This design was run with modified .lib files in place of the original ASAP7 PDK's. Gate delays, capacitances and power were changed (see the excerpt below), so these are not the results of the original ASAP7. The PDK's .lef, .gds and wire RC files are unchanged.

==> src/rtl/alu_muldiv_ctrl.sv <==
// Multi-cycle multiply/divide sequencer that borrows an external shared ALU.
// Shift-add multiply (low half) and restoring unsigned divide, 16 iterations each.
module alu_muldiv_ctrl #(
    parameter int DATA_W = 16
) (
    input  logic              clk,
    input  logic              rst,
    input  logic              start,
    input  logic              is_div,
    input  logic [DATA_W-1:0] op_a,
    input  logic [DATA_W-1:0] op_b,
    input  logic              abort,
    output logic              busy,
    output logic              done,
    output logic [DATA_W-1:0] result_lo,
    output logic [DATA_W-1:0] result_hi,
    output logic              div_zero,
    output logic [3:0]        alu_op,
    output logic [DATA_W-1:0] alu_first,
    output logic [DATA_W-1:0] alu_second,
    input  logic [DATA_W-1:0] alu_result
);

    localparam logic [3:0] OP_ADD  = 4'b0000;
    localparam logic [3:0] OP_SUB  = 4'b0001;
    localparam logic [3:0] OP_SHL  = 4'b0110;
    localparam logic [3:0] OP_SLT  = 4'b0111;
    localparam logic [3:0] OP_ZERO = 4'b1000;

    typedef enum logic [2:0] {
        IDLE    = 3'd0,
        MUL_ADD = 3'd1,
        MUL_SHL = 3'd2,
        DIV_CMP = 3'd3,
        DIV_SUB = 3'd4,
        DONE    = 3'd5
    } state_t;

    state_t            state_q, state_d;
    logic [3:0]        cnt_q, cnt_d;
    logic [DATA_W-1:0] mcand_q, mcand_d;
    logic [DATA_W-1:0] mplier_q, mplier_d;
    logic [DATA_W-1:0] acc_q, acc_d;
    logic [DATA_W-1:0] dvd_q, dvd_d;
    logic [DATA_W-1:0] divisor_q, divisor_d;
    logic [DATA_W-1:0] rem_q, rem_d;
    logic [DATA_W-1:0] quot_q, quot_d;
    logic              take_q, take_d;
    logic              busy_q, busy_d;
    logic              done_q, done_d;
    logic [DATA_W-1:0] result_lo_q, result_lo_d;
    logic [DATA_W-1:0] result_hi_q, result_hi_d;
    logic              div_zero_q, div_zero_d;
    logic [DATA_W-1:0] rsh;
    logic              ovf;

    always_comb begin
        state_d     = state_q;
        cnt_d       = cnt_q;
        mcand_d     = mcand_q;
        mplier_d    = mplier_q;
        acc_d       = acc_q;
        dvd_d       = dvd_q;
        divisor_d   = divisor_q;
        rem_d       = rem_q;
        quot_d      = quot_q;
        take_d      = take_q;
        done_d      = 1'b0;
        result_lo_d = result_lo_q;
        result_hi_d = result_hi_q;
        div_zero_d  = div_zero_q;
        alu_op      = OP_ZERO;
        alu_first   = '0;
        alu_second  = '0;
        // ovf is the bit shifted out of rem; when set the partial remainder exceeds any divisor
        rsh         = {rem_q[DATA_W-2:0], dvd_q[DATA_W-1]};
        ovf         = rem_q[DATA_W-1];

        case (state_q)
            IDLE: begin
                if (start) begin
                    mcand_d   = op_a;
                    mplier_d  = op_b;
                    dvd_d     = op_a;
                    divisor_d = op_b;
                    acc_d     = '0;
                    rem_d     = '0;
                    quot_d    = '0;
                    cnt_d     = '0;
                    take_d    = 1'b0;
                    if (!is_div) begin
                        state_d = MUL_ADD;
                    end else if (op_b != '0) begin
                        state_d = DIV_CMP;
                    end else begin
                        state_d     = DONE;
                        done_d      = 1'b1;
                        result_lo_d = '1;
                        result_hi_d = op_a;
                        div_zero_d  = 1'b1;
                    end
                end
            end
            MUL_ADD: begin
                alu_op     = OP_ADD;
                alu_first  = acc_q;
                alu_second = mcand_q;
                if (mplier_q[0]) acc_d = alu_result;
                state_d = MUL_SHL;
            end
            MUL_SHL: begin
                alu_op     = OP_SHL;
                alu_first  = mcand_q;
                alu_second = DATA_W'(1);
                mcand_d    = alu_result;
                mplier_d   = mplier_q >> 1;
                cnt_d      = cnt_q + 4'd1;
                if (cnt_q == 4'hF) begin
                    state_d     = DONE;
                    done_d      = 1'b1;
                    result_lo_d = acc_q;
                    result_hi_d = '0;
                    div_zero_d  = 1'b0;
                end else begin
                    state_d = MUL_ADD;
                end
            end
            DIV_CMP: begin
                alu_op     = OP_SLT;
                alu_first  = rsh;
                alu_second = divisor_q;
                rem_d      = rsh;
                dvd_d      = dvd_q << 1;
                take_d     = ovf | ~alu_result[0];
                state_d    = DIV_SUB;
            end
            DIV_SUB: begin
                alu_op     = OP_SUB;
                alu_first  = rem_q;
                alu_second = divisor_q;
                if (take_q) rem_d = alu_result;
                quot_d = {quot_q[DATA_W-2:0], take_q};
                cnt_d  = cnt_q + 4'd1;
                if (cnt_q == 4'hF) begin
                    state_d     = DONE;
                    done_d      = 1'b1;
                    result_lo_d = quot_d;
                    result_hi_d = rem_d;
                    div_zero_d  = 1'b0;
                end else begin
                    state_d = DIV_CMP;
                end
            end
            DONE: begin
                state_d = IDLE;
            end
            default: begin
                state_d = IDLE;
            end
        endcase

        // Abort overrides everything, including a completion that would land this edge
        if (abort && (state_q != IDLE)) begin
            state_d     = IDLE;
            done_d      = 1'b0;
            result_lo_d = result_lo_q;
            result_hi_d = result_hi_q;
            div_zero_d  = div_zero_q;
        end

        busy_d = (state_d != IDLE);
    end

    always_ff @(posedge clk or negedge rst) begin
        if (!rst) begin
            state_q     <= IDLE;
            cnt_q       <= '0;
            mcand_q     <= '0;
            mplier_q    <= '0;
            acc_q       <= '0;
            dvd_q       <= '0;
            divisor_q   <= '0;
            rem_q       <= '0;
            quot_q      <= '0;
            take_q      <= 1'b0;
            busy_q      <= 1'b0;
            done_q      <= 1'b0;
            result_lo_q <= '0;
            result_hi_q <= '0;
            div_zero_q  <= 1'b0;
        end else begin
            state_q     <= state_d;
            cnt_q       <= cnt_d;
            mcand_q     <= mcand_d;
            mplier_q    <= mplier_d;
            acc_q       <= acc_d;
            dvd_q       <= dvd_d;
            divisor_q   <= divisor_d;
            rem_q       <= rem_d;
            quot_q      <= quot_d;
            take_q      <= take_d;
            busy_q      <= busy_d;
            done_q      <= done_d;
            result_lo_q <= result_lo_d;
            result_hi_q <= result_hi_d;
            div_zero_q  <= div_zero_d;
        end
    end

    assign busy      = busy_q;
    assign done      = done_q;
    assign result_lo = result_lo_q;
    assign result_hi = result_hi_q;
    assign div_zero  = div_zero_q;

endmodule

==> config.mk <==
export PLATFORM = asap7
export DESIGN_NAME = alu_muldiv_ctrl
export DESIGN_NICKNAME = d
export VERILOG_FILES = /design/src/rtl/alu_muldiv_ctrl.sv
export SDC_FILE = /design/constraint.sdc
export NUM_CORES = 1
export LEC_CHECK = 0
export ABC_CLOCK_PERIOD_IN_PS = 700
export BUFFER_PORTS_ARGS = -buffer_cell BUFx2_ASAP7_75t_R
export CAP_MARGIN = 20
export CORE_MARGIN = 1.5
export CORE_UTILIZATION = 55
export CORNER = TC
export CTS_CLUSTER_DIAMETER = 10
export CTS_CLUSTER_SIZE = 16
export DETAILED_ROUTE_END_ITERATION = 7
export MAX_ROUTING_LAYER = M5
export PLACE_DENSITY_LB_ADDON = 0.3
export SKIP_CTS_REPAIR_TIMING = 1
export SLEW_MARGIN = 20
export SYNTH_ARGS = -nofsm -noshare
export SYNTH_HDL_FRONTEND = slang
export SYNTH_SLANG_ARGS = --single-unit
export TC_NLDM_LIB_FILES = /design/modified/asap7sc7p5t_AO_RVT_TT_nldm_211120.lib /design/modified/asap7sc7p5t_INVBUF_RVT_TT_nldm_220122.lib /design/modified/asap7sc7p5t_OA_RVT_TT_nldm_211120.lib /design/modified/asap7sc7p5t_SIMPLE_RVT_TT_nldm_211120.lib /design/modified/asap7sc7p5t_SEQ_RVT_TT_nldm_220123.lib
==> constraint.sdc <==
# times in ps, capacitances in fF
create_clock -name clk -period 700 [get_ports clk]
set_input_delay 140 -clock clk [delete_from_list [all_inputs] [get_ports clk]]
set_output_delay 140 -clock clk [all_outputs]
set_load 1 [all_outputs]
==> asap7_excerpts/config.mk <==
# Excerpt of asap7/config.mk
# The design's config.mk overrides what is set with ?=.
export DONT_USE_CELLS          = *x1p*_ASAP7* *xp*_ASAP7*
export DONT_USE_CELLS          += SDF* ICG*
export IO_PLACER_H             ?= M4
export IO_PLACER_V             ?= M5
export PLACE_DENSITY ?= 0.60
export MIN_ROUTING_LAYER       ?= M2
export MIN_CLK_ROUTING_LAYER   ?= M4
export MAX_ROUTING_LAYER       ?= M7
==> asap7_excerpts/tech.lef <==
# Excerpt of asap7/lef/asap7_tech_1x_201209.lef
LAYER M1
  TYPE ROUTING ;
  DIRECTION VERTICAL ;
  PITCH 0.036 ;
  WIDTH 0.018 ;
END M1
LAYER M2
  TYPE ROUTING ;
  DIRECTION HORIZONTAL ;
  WIDTH 0.018 ;
  PITCH 0.045 0.036 ;
END M2
LAYER M3
  TYPE ROUTING ;
  DIRECTION VERTICAL ;
  PITCH 0.036 ;
  WIDTH 0.018 ;
END M3
LAYER M4
  TYPE ROUTING ;
  DIRECTION HORIZONTAL ;
  PITCH 0.048 ;
  WIDTH 0.024 ;
END M4
LAYER M5
  TYPE ROUTING ;
  DIRECTION VERTICAL ;
  PITCH 0.048 ;
  WIDTH 0.024 ;
END M5
LAYER M6
  TYPE ROUTING ;
  DIRECTION HORIZONTAL ;
  PITCH 0.064 ;
  WIDTH 0.032 ;
END M6
LAYER M7
  TYPE ROUTING ;
  DIRECTION VERTICAL ;
  PITCH 0.064 ;
  WIDTH 0.032 ;
  TYPE ROUTING ;
  DIRECTION VERTICAL ;
END M7
# Excerpt of asap7/lef/asap7sc7p5t_28_R_1x_220121a.lef
SITE asap7sc7p5t
  CLASS CORE ;
  SIZE 0.054 BY 0.270 ;
END asap7sc7p5t
==> asap7_excerpts/setRC.tcl <==
# Excerpt of asap7/setRC.tcl
# kohm/um and fF/um, for estimates until the routed wires are extracted.
set_layer_rc -layer M2 -resistance 4.62311E-02 -capacitance 1.84542E-01
set_layer_rc -layer M3 -resistance 3.63251E-02 -capacitance 1.53955E-01
set_layer_rc -layer M4 -resistance 2.03083E-02 -capacitance 1.89434E-01
set_layer_rc -layer M5 -resistance 1.93005E-02 -capacitance 1.71593E-01
set_layer_rc -layer M6 -resistance 1.18619E-02 -capacitance 1.76146E-01
set_layer_rc -layer M7 -resistance 1.25311E-02 -capacitance 1.47030E-01
set_wire_rc -signal -resistance 3.23151E-02 -capacitance 1.73323E-01
set_wire_rc -clock -resistance 5.13971E-02 -capacitance 1.44549E-01
==> asap7_excerpts/modified/cells.lib <==
/* Modified .lib (not the original ASAP7 values) */
/* An excerpt, not the whole library; the values are the modified ones that the flow read. It holds,
   for a selection of cell families, the type with the most total area after synthesis of run 1.
   Some cells of the worst setup path after synthesis of run 1 are included. Delay tables are given
   for some arcs of that path, cut to the rows and columns near its slews and loads. Where several
   tables fit an arc's edges, the slowest sets its delay; tables that set no delay on this path are
   left out. Further tables are examples, with their first few index points only. All files have the
   units and conditions of the first. Other cells, attributes and tables are omitted. */
/* /design/modified/asap7sc7p5t_AO_RVT_TT_nldm_211120.lib (modified) */
library (asap7sc7p5t_AO_RVT_TT_nldm_211120) {
  delay_model : table_lookup;
  capacitive_load_unit (1,ff);
  leakage_power_unit : "1pW";
  time_unit : "1ps";
  voltage_unit : "1V";
  input_threshold_pct_fall : 50;
  input_threshold_pct_rise : 50;
  nom_voltage : 0.7;
  output_threshold_pct_fall : 50;
  output_threshold_pct_rise : 50;
  slew_lower_threshold_pct_fall : 10;
  slew_lower_threshold_pct_rise : 10;
  slew_upper_threshold_pct_fall : 90;
  slew_upper_threshold_pct_rise : 90;
  lu_table_template (delay_template_7x7_x1) {
    variable_1 : input_net_transition;
    variable_2 : total_output_net_capacitance;
  }
  power_lut_template (power_template_7x7_x1) {
    variable_1 : input_transition_time;
    variable_2 : total_output_net_capacitance;
  }
  cell (AO221x1_ASAP7_75t_R) {
    area : 0.1458;
    leakage_power () {
      value : 146.248;
    }
    pin (Y) {
      direction : output;
      function : "(A1 * A2) + (B1 * B2) + (C)";
      timing () {
        related_pin : "A1";
        timing_sense : positive_unate;
        timing_type : combinational;
        cell_rise (delay_template_7x7_x1) {
          index_1 ("5, 10");
          index_2 ("0.72, 1.44");
          values ( \
            "20.1329, 23.125", \
            "21.2658, 24.2552" \
          );
        }
      }
      internal_power () {
        related_pin : "C";
        when : "(!A1 * !A2 * !B1 * !B2)";
        rise_power (power_template_7x7_x1) {
          index_1 ("5, 10");
          index_2 ("0.72, 1.44, 2.88");
          values ( \
            "0.187156, 0.194681, 0.201746", \
            "0.182659, 0.189862, 0.197424" \
          );
        }
      }
    }
    pin (A1) {
      direction : input;
      capacitance : 0.372809;
    }
    pin (A2) {
      direction : input;
      capacitance : 0.345709;
    }
    pin (B1) {
      direction : input;
      capacitance : 0.40909;
    }
    pin (B2) {
      direction : input;
      capacitance : 0.383114;
    }
    pin (C) {
      direction : input;
      capacitance : 0.38051;
    }
  }
}
/* /design/modified/asap7sc7p5t_INVBUF_RVT_TT_nldm_220122.lib (modified) */
library (asap7sc7p5t_INVBUF_RVT_TT_nldm_211120) {
  lu_table_template (delay_template_7x7_x1) {
    variable_1 : input_net_transition;
    variable_2 : total_output_net_capacitance;
  }
  cell (BUFx2_ASAP7_75t_R) {
    area : 0.0729;
    leakage_power () {
      value : 156.89;
    }
    pin (Y) {
      direction : output;
      function : "A";
    }
    pin (A) {
      direction : input;
      capacitance : 0.486194;
    }
  }
  cell (BUFx3_ASAP7_75t_R) {
    area : 0.08748;
    pin (Y) {
      direction : output;
      function : "A";
      timing () {
        related_pin : "A";
        timing_sense : positive_unate;
        timing_type : combinational;
        cell_fall (delay_template_7x7_x1) {
          index_1 ("20, 40, 80");
          index_2 ("5.76, 11.52, 23.04");
          values ( \
            "40.5606, 49.9903, 68.3846", \
            "49.906, 59.6172, 77.838", \
            "62.92, 72.9634, 91.3631" \
          );
        }
      }
    }
    pin (A) {
      direction : input;
      capacitance : 0.572927;
    }
  }
  cell (INVx1_ASAP7_75t_R) {
    area : 0.04374;
    leakage_power () {
      value : 54.7399;
    }
    pin (Y) {
      direction : output;
      function : "!A";
      timing () {
        related_pin : "A";
        timing_sense : negative_unate;
        timing_type : combinational;
        cell_rise (delay_template_7x7_x1) {
          index_1 ("5, 10, 20");
          index_2 ("0.72, 1.44");
          values ( \
            "5.45665, 7.77459", \
            "6.87249, 9.17656", \
            "9.15863, 12.0622" \
          );
        }
      }
    }
    pin (A) {
      direction : input;
      capacitance : 0.619928;
    }
  }
}
/* /design/modified/asap7sc7p5t_OA_RVT_TT_nldm_211120.lib (modified) */
library (asap7sc7p5t_OA_RVT_TT_nldm_211120) {
  lu_table_template (delay_template_7x7_x1) {
    variable_1 : input_net_transition;
    variable_2 : total_output_net_capacitance;
  }
  power_lut_template (power_template_7x7_x1) {
    variable_1 : input_transition_time;
    variable_2 : total_output_net_capacitance;
  }
  cell (OAI22x1_ASAP7_75t_R) {
    area : 0.1458;
    leakage_power () {
      value : 147.793;
    }
    pin (Y) {
      direction : output;
      function : "(!A1 * !A2) + (!B1 * !B2)";
      timing () {
        related_pin : "B1";
        timing_sense : negative_unate;
        timing_type : combinational;
        when : "(A1 * !A2 * !B2)";
        cell_fall (delay_template_7x7_x1) {
          index_1 ("40, 80, 160");
          index_2 ("0.72, 1.44, 2.88");
          values ( \
            "15.0235, 17.4952, 21.9097", \
            "19.2891, 22.4865, 27.9121", \
            "24.5859, 28.892, 36.2884" \
          );
        }
      }
      internal_power () {
        related_pin : "B2";
        when : "(!A1 * A2 * !B1)";
        rise_power (power_template_7x7_x1) {
          index_1 ("5, 10");
          index_2 ("0.72, 1.44");
          values ( \
            "0.432654, 0.433599", \
            "0.425805, 0.42597" \
          );
        }
      }
    }
    pin (A1) {
      direction : input;
      capacitance : 0.963243;
    }
    pin (A2) {
      direction : input;
      capacitance : 1.08738;
    }
    pin (B1) {
      direction : input;
      capacitance : 0.880873;
    }
    pin (B2) {
      direction : input;
      capacitance : 1.00961;
    }
  }
}
/* /design/modified/asap7sc7p5t_SIMPLE_RVT_TT_nldm_211120.lib (modified) */
library (asap7sc7p5t_SIMPLE_RVT_TT_nldm_211120) {
  lu_table_template (delay_template_7x7_x1) {
    variable_1 : input_net_transition;
    variable_2 : total_output_net_capacitance;
  }
  cell (AND3x1_ASAP7_75t_R) {
    area : 0.08748;
    leakage_power () {
      value : 84.6384;
    }
    pin (Y) {
      direction : output;
      function : "(A * B * C)";
      timing () {
        related_pin : "A";
        timing_sense : positive_unate;
        timing_type : combinational;
        cell_rise (delay_template_7x7_x1) {
          index_1 ("5, 10");
          index_2 ("0.72, 1.44, 2.88");
          values ( \
            "26.9409, 31.5933, 39.5497", \
            "28.5348, 33.2453, 41.1103" \
          );
        }
      }
    }
    pin (A) {
      direction : input;
      capacitance : 0.631038;
    }
    pin (B) {
      direction : input;
      capacitance : 0.591726;
    }
    pin (C) {
      direction : input;
      capacitance : 0.59095;
    }
  }
  cell (NAND2x1_ASAP7_75t_R) {
    area : 0.08748;
    leakage_power () {
      value : 62.9525;
    }
    pin (Y) {
      direction : output;
      function : "(!A) + (!B)";
      timing () {
        related_pin : "A";
        timing_sense : negative_unate;
        timing_type : combinational;
        cell_rise (delay_template_7x7_x1) {
          index_1 ("20, 40");
          index_2 ("1.44, 2.88");
          values ( \
            "20.8175, 27.2928", \
            "28.1055, 35.6812" \
          );
        }
      }
    }
    pin (A) {
      direction : input;
      capacitance : 0.732735;
    }
    pin (B) {
      direction : input;
      capacitance : 0.732845;
    }
  }
  cell (NOR2x1_ASAP7_75t_R) {
    area : 0.08748;
    leakage_power () {
      value : 91.0897;
    }
    pin (Y) {
      direction : output;
      function : "(!A * !B)";
      timing () {
        related_pin : "A";
        timing_sense : negative_unate;
        timing_type : combinational;
        cell_rise (delay_template_7x7_x1) {
          index_1 ("5, 10");
          index_2 ("0.72, 1.44, 2.88");
          values ( \
            "7.31197, 9.52236, 13.8769", \
            "8.49657, 10.7244, 15.1015" \
          );
        }
      }
    }
    pin (A) {
      direction : input;
      capacitance : 0.871183;
    }
    pin (B) {
      direction : input;
      capacitance : 0.884947;
    }
  }
  cell (OR2x2_ASAP7_75t_R) {
    area : 0.08748;
    pin (Y) {
      direction : output;
      function : "(A) + (B)";
      timing () {
        related_pin : "B";
        timing_sense : positive_unate;
        timing_type : combinational;
        cell_rise (delay_template_7x7_x1) {
          index_1 ("20, 40");
          index_2 ("1.44, 2.88, 5.76");
          values ( \
            "31.4173, 36.0281, 44.3335", \
            "39.0545, 43.7638, 52.1543" \
          );
        }
      }
    }
    pin (A) {
      direction : input;
      capacitance : 0.359769;
    }
    pin (B) {
      direction : input;
      capacitance : 0.369742;
    }
  }
  cell (OR3x1_ASAP7_75t_R) {
    area : 0.08748;
    leakage_power () {
      value : 69.1505;
    }
    pin (Y) {
      direction : output;
      function : "(A) + (B) + (C)";
    }
    pin (A) {
      direction : input;
      capacitance : 0.419971;
    }
    pin (B) {
      direction : input;
      capacitance : 0.392674;
    }
    pin (C) {
      direction : input;
      capacitance : 0.392877;
    }
  }
  cell (TIEHIx1_ASAP7_75t_R) {
    area : 0.04374;
    leakage_power () {
      value : 1.03466;
    }
    pin (H) {
      direction : output;
      function : "1";
    }
  }
  cell (XNOR2x2_ASAP7_75t_R) {
    area : 0.16038;
    leakage_power () {
      value : 139.557;
    }
    pin (Y) {
      direction : output;
      function : "(A * B) + (!A * !B)";
      timing () {
        related_pin : "A";
        timing_sense : positive_unate;
        timing_type : combinational;
        when : "B";
        cell_rise (delay_template_7x7_x1) {
          index_1 ("5, 10, 20");
          index_2 ("1.44, 2.88, 5.76");
          values ( \
            "18.3222, 21.4143, 26.7245", \
            "19.2882, 22.3799, 27.6912", \
            "21.1692, 24.2507, 29.5421" \
          );
        }
      }
    }
    pin (A) {
      direction : input;
      capacitance : 0.797577;
    }
    pin (B) {
      direction : input;
      capacitance : 0.771085;
    }
  }
}
/* /design/modified/asap7sc7p5t_SEQ_RVT_TT_nldm_220123.lib (modified) */
library (asap7sc7p5t_SEQ_RVT_TT_nldm_220123) {
  lu_table_template (delay_template_7x7) {
    variable_1 : input_net_transition;
    variable_2 : total_output_net_capacitance;
  }
  power_lut_template (passive_power_template_7x1) {
    variable_1 : input_transition_time;
  }
  cell (DFFASRHQNx1_ASAP7_75t_R) {
    area : 0.37908;
    leakage_power () {
      value : 230.844;
    }
    pin (QN) {
      direction : output;
      function : "IQN";
      timing () {
        related_pin : "CLK";
        timing_sense : non_unate;
        timing_type : rising_edge;
        cell_fall (delay_template_7x7) {
          index_1 ("5, 10");
          index_2 ("0.72, 1.44, 2.88");
          values ( \
            "52.8395, 58.7143, 67.8883", \
            "54.5681, 60.4565, 69.6349" \
          );
        }
      }
    }
    pin (CLK) {
      direction : input;
      capacitance : 0.398093;
      internal_power () {
        when : "(!D * !RESETN * !SETN * !QN)";
        rise_power (passive_power_template_7x1) {
          index_1 ("5, 10");
          values ( \
            "0.283035, 0.279954" \
          );
        }
      }
    }
    pin (D) {
      direction : input;
      capacitance : 0.483044;
    }
    pin (RESETN) {
      direction : input;
      capacitance : 0.636219;
    }
    pin (SETN) {
      direction : input;
      capacitance : 0.928327;
    }
    ff (IQN,IQNN) {
      clear : "!SETN";
      clocked_on : "CLK";
      next_state : "!D";
      preset : "!RESETN";
    }
  }
}
(results with the modified .lib)
# == Cells and area after synthesis of run 1, for the excerpt's cell types ==
# synth_cells_by_type
cell_type,n,area_um2
DFFASRHQNx1,154,58.378
OAI22x1,61,8.894
AO221x1,59,8.602
BUFx2,76,5.540
INVx1,109,4.768
NAND2x1,39,3.412
AND3x1,38,3.324
NOR2x1,30,2.624
OR3x1,19,1.662
BUFx3,18,1.575
OR2x2,6,0.525
XNOR2x2,1,0.160
TIEHIx1,1,0.044
types not in the excerpt (15),231,23.838
total,842,123.347

# == Slew, load and delay along the worst setup path after synthesis of run 1 ==
# No wires, ideal clock.
# synth_path_start
path_type,register -> output
launch_clock_arrival_ps,0.0
# synth_path_arcs
cell_type,arc,edge_in_out,input_slew_ps,fanout,output_load_fF,arc_delay_ps
DFFASRHQNx1,CLK to QN,rise to fall,0.0,2,1.21,55.1
BUFx3,A to Y,fall to fall,25.9,10,6.61,44.7
NAND2x1,A to Y,fall to rise,28.4,4,2.64,29.6
OR2x2,B to Y,rise to rise,36.6,1,0.57,34.9
BUFx3,A to Y,rise to rise,11.4,5,3.71,30.7
BUFx3,A to Y,rise to rise,22.1,10,9.32,46.9
BUFx3,A to Y,rise to rise,45.5,10,8.79,54.3
OAI22x1,B1 to Y,rise to fall,44.0,1,1.00,16.4
# synth_capture
arrival_time_ps,312.8
required_ps,560.0
slack_ps,247.2

(results with the modified .lib)
==> results of run 1 <==
path summary, 6_finish.rpt:
check	from	slack, ps	depth (start not counted)	endpoint
worst min-delay path	rst	32	1	result_hi[11]
min in group clk	op_b[12]	34	2	divisor_q[12]
worst max register to register	state_q[0]	191	6	mplier_q[10]
worst max-delay path	state_q[2]	40	5	alu_second[9]
max in group asynchronous	rst	507	2	acc_q[1]
worst min register to register	dvd_q[15]	48	1	rem_q[0]
synthesized netlist by cell type:
library cell	n
AO21x1	59
INVx1	109
BUFx3	18
AO32x1	2
AND3x1	38
OA21x2	50
BUFx4f	1
NAND2x2	1
OR3x1	19
OA33x2	1
INVx2	1
AND2x2	24
AO221x1	59
NAND2x1	39
TIEHIx1	1
DFFASRHQNx1	154
NOR2x1	30
BUFx6f	3
AND4x2	1
OA211x2	34
XOR2x2	1
AOI21x1	36
XNOR2x2	1
OR4x1	6
OAI21x1	11
OR2x2	6
OAI22x1	61
BUFx2	76
state kept, by name (all words and copies together) (netlist names), 15 cells and up:
name / cells
result_lo: 16
acc_q: 16
quot_q: 15
dvd_q: 16
divisor_q: 16
mplier_q: 16
result_hi: 16
rem_q: 16
mcand_q: 16
power breakdown:
part | switching [mW] | internal (mW) | leakage, nW
sequential | 0.0850 | 0.355 | 19.8
clock | 0.0978 | 0.169 | 8.80
combinational | 0.258 | 0.331 | 63.8
total | 0.441 | 0.855 | 92.4
stage by stage:
stage	total power, mW	instance area [µm²]	std cells	setup slack [ps]
floorplan	0.964	130	995	247
global placement	1.02	135	1139	184
detailed placement	1.03	136	1141	185
CTS	1.29	141	1173	49.2
global route	1.33	141	1173	27.1
finish	1.30	141	1173	40.0
layout make-up:
type	count	area, µm²
timing repair buffer	134	10.2
fill	1224	81.0
sequential	154	58.4
clock buffer	22	4.53
tap	110	3.21
inverter	110	4.83
clock inverter	10	0.831
multi-input combinational	479	52.4
tie	154	6.74
routing by layer:
layer / routed length [µm] / track usage / vias to the layer above
M3: 1500 / 0.225 / 948
M4: 452 / 0.0372 / 132
M6: 0 / - / 0
M1: - / - / 3194
M7: 0 / - / -
M5: 125 / 0.0303 / 0
M2: 977 / 0.263 / 5033
cells by family (layout without fill, tap and decap cells):
logic type / count (synthesis) / in the layout / share of synthesized area
other: 1 / 154 / 0.000355
AOI/OAI and AO/OA: 313 / 313 / 0.305
xor gates and xnor gates: 2 / 2 / 0.00260
and+or+nand+nor: 164 / 164 / 0.118
DFF: 154 / 154 / 0.473
buffers and inverters: 208 / 276 / 0.101
==> results.yml, run 1 <==
layout:
  drive_above_1_share: 0.269
  mostFrequentLayoutCells: "DFFASRHQNx1, TIEHIx1, BUFx2, INVx1, OAI22x1"
  area_growth_syn_to_layout_pct: 14.4
  fin_util: 0.635
  n_antenna_cell: 0
  fin_nets: 1103
worst_setup_path:
  cp_slowest_cell: "AND2x2"
  slowest_delay_ps: 99
  end_kind: "output pin"
  crit_path_start_kind: "register"
  path_class: "register to output pin"
  path_max_fanout: 16
  worstPathCellList: "INVx2 > OR3x1 > AND2x2 > OAI22x1 > BUFx2"
  critPathRequiredTime_ps: 560
  crit_family: "simple AND/OR/NAND/NOR gates"
  arrival_ps: 520
  worst-path-buf-inv: 2
floorplanning:
  core-area_um2: 222
  chipHeight_um: 18.0
  pin_count: 124
  rows: 55
  dieArea_um2: 323
  initial_core_util: 0.555
  die_x_um: 18.0
clock_tree:
  cts.clk_slew.worst_paths_ps: 24
  htreeDepth: 4
  cts_tree: "built"
  cts_made_buffers: 17
  cts-root-buf: "BUFx4"
  cts.sinks: 154
  cts_buffer_depth: 2
  clk_latency_ps: 127
synth:
  syn_area_per_cell_um2: 0.146
  yosysSeqAreaShare: 0.473
  yosys.area.top_type_share: 0.473
  yosysUniqueCellTypes: 28
  yosysTopAreaCell: "DFFASRHQNx1"
  ys_seq_elements: 154
  netlist_area_um2: 123
  synthTopCellsByArea: "DFFASRHQNx1, OAI22x1, AO221x1, BUFx2, AO21x1"
  synthCells: 842
  yosysWarnings: 1
routing:
  drtIter0Drc: 356
  antenna_left: 0
  route.final.wire_length_um: 3060
  route.vias.total: 9307
  viasPerCell: 7.93
  drc_errors: 0
  drt_pass1_iterations: 4
  wire_per_inst_um: 2.61
grt:
  grt_max_degree: 67
  grt_pass1_wl_um: 4630
  grt_usage: 0.147
  grt_overflow_total: 0
  grt_pass1_vias: 8187
sta:
  rsz0062_at_grt: "no"
  setup_viol: 0
  timing.final.crit_period_ps: 660
  fmax_ghz: 1.52
  period_share: 0.943
  worstMarginPinSlew_ps: 230
  slew_violations: 0
  whs_ps: 31.8
  hold_viol: 0
  relSlewSlack: 0.281
  fin_tns_setup_ps: 0
  finClkSkew_ps: 8.92
pwr:
  p_per_area_mw_per_mm2: 9180
  ir_drop_uv: 3050
  leakagePower_nw: 92.4
run_status:
  outcome: "complete, no violations"
placement:
  routabilityCongestion: 0.702
  dp_hpwl_um: 2220
  io_buffers: 123
job:
  cap_violations: 0
worst_hold_path:
  hold_path_class: "input pin to async pin"
No activity file was read; power rests on OpenSTA's default activity.
==> inputs of run 2 (changes only) <==
- ABC_CLOCK_PERIOD_IN_PS: 700 -> 540
- CORE_UTILIZATION: 55 -> 53
- clock period: 700 -> 540 ps (I/O delays scaled with it)
(results with the modified .lib)
==> run 2 against run 1 <==
Compared with the run above:
- sequential power is 28% higher
- setup slack worse by 31 ps
- via count increased by 1.6%
- first-iteration DRC count up 20%
- clock skew increased by 1.7 ps
- clock power grew 23%
- critical path type unchanged
- largest cell class unchanged
- largest power group unchanged
==> results.yml, run 2 (same netlist as run 1, synthesis figures left out) <==
routing:
  drc_errors: 0
  antenna_left: 0
  viasPerCell: 7.82
  route.final.wire_length_um: 3050
  drt_pass1_iterations: 5
  drtIter0Drc: 428
  wire_per_inst_um: 2.52
  route.vias.total: 9460
sta:
  setup_viol: 0
  finClkSkew_ps: 10.6
  relSlewSlack: 0.319
  slew_violations: 0
  period_share: 0.984
  fmax_ghz: 1.88
  worstMarginPinSlew_ps: 218
  timing.final.crit_period_ps: 531
  hold_viol: 0
worst_setup_path:
  reg2reg_from: "state_q[2]"
  worstPathCellList: "INVx2 > OR3x2 > BUFx12f > OAI22x1 > AO221x1 > BUFx3"
  path_max_fanout: 12
  critPathRequiredTime_ps: 432
  rrSetupSlack_ps: 102
  end_kind: "output pin"
  arrival_ps: 423
  crit_path_start_kind: "register"
  cp_slowest_cell: "DFFASRHQNx1"
  reg2reg_depth: 6
  r2r-end: "result_lo[5]"
  slowest_delay_ps: 88
  path_class: "register to output pin"
job:
  cap_violations: 0
floorplanning:
  dieArea_um2: 333
  chipHeight_um: 18.3
  core-area_um2: 230
  initial_core_util: 0.536
  die_x_um: 18.3
  rows: 56
  pin_count: 124
pwr:
  ir_drop_uv: 3600
  power.total_mw: 1.70
  p_per_area_mw_per_mm2: 11700
  leakagePower_nw: 99.1
grt:
  grt_overflow_total: 0
  grt_max_degree: 73
  grt_pass1_vias: 8048
  grt_pass1_wl_um: 4560
  grt_usage: 0.138
placement:
  dp_hpwl_um: 2200
  io_buffers: 123
  routabilityCongestion: 0.695
layout:
  seqCellArea_um2: 58.4
  mostFrequentLayoutCells: "DFFASRHQNx1, TIEHIx1, BUFx2, INVx1, OAI22x1"
  n_antenna_cell: 0
  drive_above_1_share: 0.294
  fillCellCount: 1224
  fin_util: 0.629
  area_growth_syn_to_layout_pct: 17.3
  fin_nets: 1138
  multi_input_area_um2: 52.7
worst_hold_path:
  worstHoldStart: "op_b[2]"
  hold_end: "divisor_q[2]"
  hold_path_class: "input pin to register"
  whs_path_depth: 2
run_status:
  outcome: "complete, no violations"
clock_tree:
  cts-root-buf: "BUFx4"
  cts.clk_slew.worst_paths_ps: 26
  cts_tree: "built"
  cts_made_buffers: 17
  cts_buffer_depth: 2
  clk_latency_ps: 129
  htreeDepth: 4
  cts.sinks: 154
==> run 2: worst max path at each step <==
stage / slack, ps / cells after the start / start / end
3_3_place_gp: 71 / 6 / op_b[14] / result_lo[3]
6_report: 9 / 6 / state_q[2] / alu_first[6]
5_1_grt: -2 / 6 / state_q[2] / alu_first[7]
2_1_floorplan: 119 / 7 / state_q[2] / alu_second[10]
4_1_cts: -55 / 5 / state_q[0] / alu_second[1]
3_5_place_dp: 68 / 6 / op_b[11] / result_lo[4]
==> run 2: worst max-delay path: cells and delay by family (launching register included) <==
kind                   cells  cell delay [ps]
AND/OR/NAND/NOR            1               70
buffers and inverters      3               94
AO/OA/AOI/OAI              2               41
flip-flops                 1               88
==> run 2: area by class of cell <==
type / instances / share of cell area
Tap cell: 112 / 0.0226
Sequential cell: 154 / 0.403
Clock buffer: 18 / 0.0255
Tie cell: 154 / 0.0465
Inverter: 110 / 0.0333
Timing Repair Buffer: 169 / 0.0938
Multi-Input combinational cell: 479 / 0.364
Clock inverter: 14 / 0.0108
==> run 2: layer usage <==
layer	track usage	routed length (µm)
M5	0.0322	138
M7	-	0
M6	-	0
M2	0.248	991
M4	0.0321	448
M3	0.209	1470
==> run 2: report_power, final <==
| part | switching, mW | internal (mW) | total (mW) |
|---|---|---|---|
| Combinational | 0.345 | 0.459 | 0.803 |
| Sequential | 0.104 | 0.460 | 0.564 |
| Clock | 0.137 | 0.191 | 0.328 |
==> run 2: stage by stage <==
step	setup WS [ps]	instance area [µm²]	std cells	TNS (ps)	hold WS, ps
floorplan	119	130	995	0	50.7
global placement	71.2	136	1148	0	51.9
detailed placement	68.0	136	1148	0	52.3
CTS	-54.6	142	1180	-1274	0.241
global route	-2.05	145	1210	-2.63	0.117
finish	8.65	145	1210	0	3.91
==> inputs of run 3 (changes only) <==
- ABC_AREA: not set -> 1
- ABC_CLOCK_PERIOD_IN_PS: 540 -> 625
- CORE_UTILIZATION: 53 -> 55
- clock period: 540 -> 625 ps (I/O delays scaled with it)
(results with the modified .lib)
==> run 3 against run 2 <==
Compared with the run above:
- register-to-register slack gained 78 ps
- highest routed layer unchanged
- via count up 7.9%
- clock skew is 2.5 ps lower
- sequential power shrank 10%
- clock power down 7.6%
- setup slack better by 21 ps
==> results.yml, run 3 <==
run_status:
  outcome: "complete, no violations"
routing:
  route.final.wire_length_um: 3230
  route.vias.total: 10200
  drt_pass1_iterations: 4
  antenna_left: 0
  drtIter0Drc: 317
  viasPerCell: 7.03
  wire_per_inst_um: 2.22
  drc_errors: 0
synth:
  synthTopCellsByArea: "DFFASRHQNx1, NOR2x1, AOI21x1, INVx1, AO21x1"
  synth-main-ff-cell: "DFFASRHQNx1"
  yosysSeqAreaShare: 0.404
  syn_area_per_cell_um2: 0.130
  yosys.area.top_type_share: 0.404
  synth_commonest_cells: "INVx1, NOR2x1, DFFASRHQNx1, AOI21x1, AO21x1"
  synthArstFlopShare: 1.00
  yosysUniqueCellTypes: 26
  yosysTopAreaCell: "DFFASRHQNx1"
  netlist_area_um2: 145
  synthCells: 1116
  yosysWarnings: 1
  ys_seq_elements: 154
  yosysMostFrequentCell: "INVx1"
placement:
  place_area_um2: 156
  io_buffers: 123
  post-place-ws_ps: 147
  dp_hpwl_um: 2390
  routabilityCongestion: 0.654
  dp_cells: 1415
sta:
  setup_slack_ps: 29.6
  hold_viol: 0
  setup_viol: 0
  rsz0062_at_grt: "no"
  relSlewSlack: 0.274
  fmax_ghz: 1.68
  fin_tns_setup_ps: 0
  period_share: 0.953
  slew_violations: 0
  whs_ps: 15.3
  finClkSkew_ps: 8.13
  worstMarginPinSlew_ps: 232
  timing.final.crit_period_ps: 595
worst_setup_path:
  reg2reg_from: "state_q[2]"
  path_max_fanout: 19
  crit_path_start_kind: "register"
  crit_start: "state_q[2]"
  arrival_ps: 470
  cp_slowest_cell: "BUFx3"
  critPathRequiredTime_ps: 500
  r2r-end: "mcand_q[4]"
  end_kind: "output pin"
  rrSetupSlack_ps: 180
  crit_family: "buffers and inverters"
  reg2reg_depth: 6
  slowest_delay_ps: 77
  path_class: "register to output pin"
  worst-path-buf-inv: 4
  worstPathCellList: "INVx1 > NOR2x1 > INVx1 > NOR2x1 > BUFx3 > AOI22x1 > NAND2x1 > BUFx2"
layout:
  n_antenna_cell: 0
  mostFrequentLayoutCells: "INVx1, NOR2x1, DFFASRHQNx1, TIEHIx1, BUFx2"
  area_growth_syn_to_layout_pct: 12.2
  drive_above_1_share: 0.184
  fin_util: 0.628
  design_area_um2: 162
  finalNonFillerCells: 1452
  final_common_cell: "INVx1"
  fin_nets: 1374
  fillCellCount: 1401
pwr:
  ir_drop_uv: 4770
  p_per_area_mw_per_mm2: 10300
  leakagePower_nw: 110
  power.total_mw: 1.67
clock_tree:
  cts_tree: "built"
  clk_latency_ps: 127
  cts-root-buf: "BUFx4"
  htreeDepth: 4
  cts.sinks: 154
  cts.clk_slew.worst_paths_ps: 23
  cts_buffer_depth: 2
  cts_made_buffers: 17
grt:
  grt_pass1_wl_um: 4920
  grt_overflow_total: 0
  grt_pass1_vias: 9199
  grt_max_degree: 68
  grt_usage: 0.137
floorplanning:
  initial_core_util: 0.560
  rows: 59
  die_x_um: 19.2
  dieArea_um2: 369
  chipHeight_um: 19.2
  pin_count: 124
  core-area_um2: 258
job:
  cap_violations: 0
worst_hold_path:
  hold_path_class: "input pin to async pin"
-- run 3: cell count changes in the layout (fill, tap and decap cells not counted), sizes merged, moves of 24 or more --
cell / previous run / this run
NOR2: 30 / 225
INV: 123 / 248
AND3: 38 / 14
AOI21: 36 / 104
NOR3: 0 / 35
OA211: 34 / 0
OA21: 50 / 17
AO21: 59 / 96
OAI22: 61 / 0
AO221: 59 / 25
AOI22: 0 / 24
-- run 3: cell type report --
| class | instances | area (µm²) | area share |
|---|---|---|---|
| sequential | 154 | 58.4 | 0.360 |
| inverter | 239 | 10.5 | 0.0646 |
| multi-input combinational | 612 | 66.3 | 0.409 |
| clock inverter | 9 | 0.773 | 0.00476 |
| tap | 118 | 3.44 | 0.0212 |
| tie | 154 | 6.74 | 0.0415 |
| clock buffer | 23 | 4.61 | 0.0284 |
| timing repair buffer | 143 | 11.4 | 0.0705 |
-- run 3: per-layer routing --
metal	vias up	wire length (µm)	track usage
M1	3742	-	-
M2	5590	1130	0.243
M3	774	1530	0.208
M4	97	457	0.0370
M5	0	111	0.0271
M6	0	0	-
M7	-	0	-
-- run 3: cell families after synthesis --
group                     Yosys count  synth area share
DFF                               154             0.404
AOI/OAI and AO/OA                 303             0.240
and+or+nand+nor                   308             0.218
xor gates and xnor gates            1           0.00111
buffers and inverters             349             0.137
other                               1          0.000303
-- run 3: worst max path at each step --
stage                    end  slack [ps]  cells after the start
4_1_cts        alu_second[8]          13                      7
2_1_floorplan  alu_first[11]         238                      7
3_3_place_gp   alu_second[8]         152                      7
6_report        alu_first[4]          30                      8
5_1_grt         alu_first[4]          14                      8
3_5_place_dp   alu_second[8]         147                      7
-- run 3: report_power, final --
group / internal [mW] / switching (mW) / leakage, nW
Combinational: 0.439 / 0.423 / 80.4
Sequential: 0.426 / 0.0793 / 20.6
Clock: 0.190 / 0.113 / 8.82
Total: 1.06 / 0.615 / 110
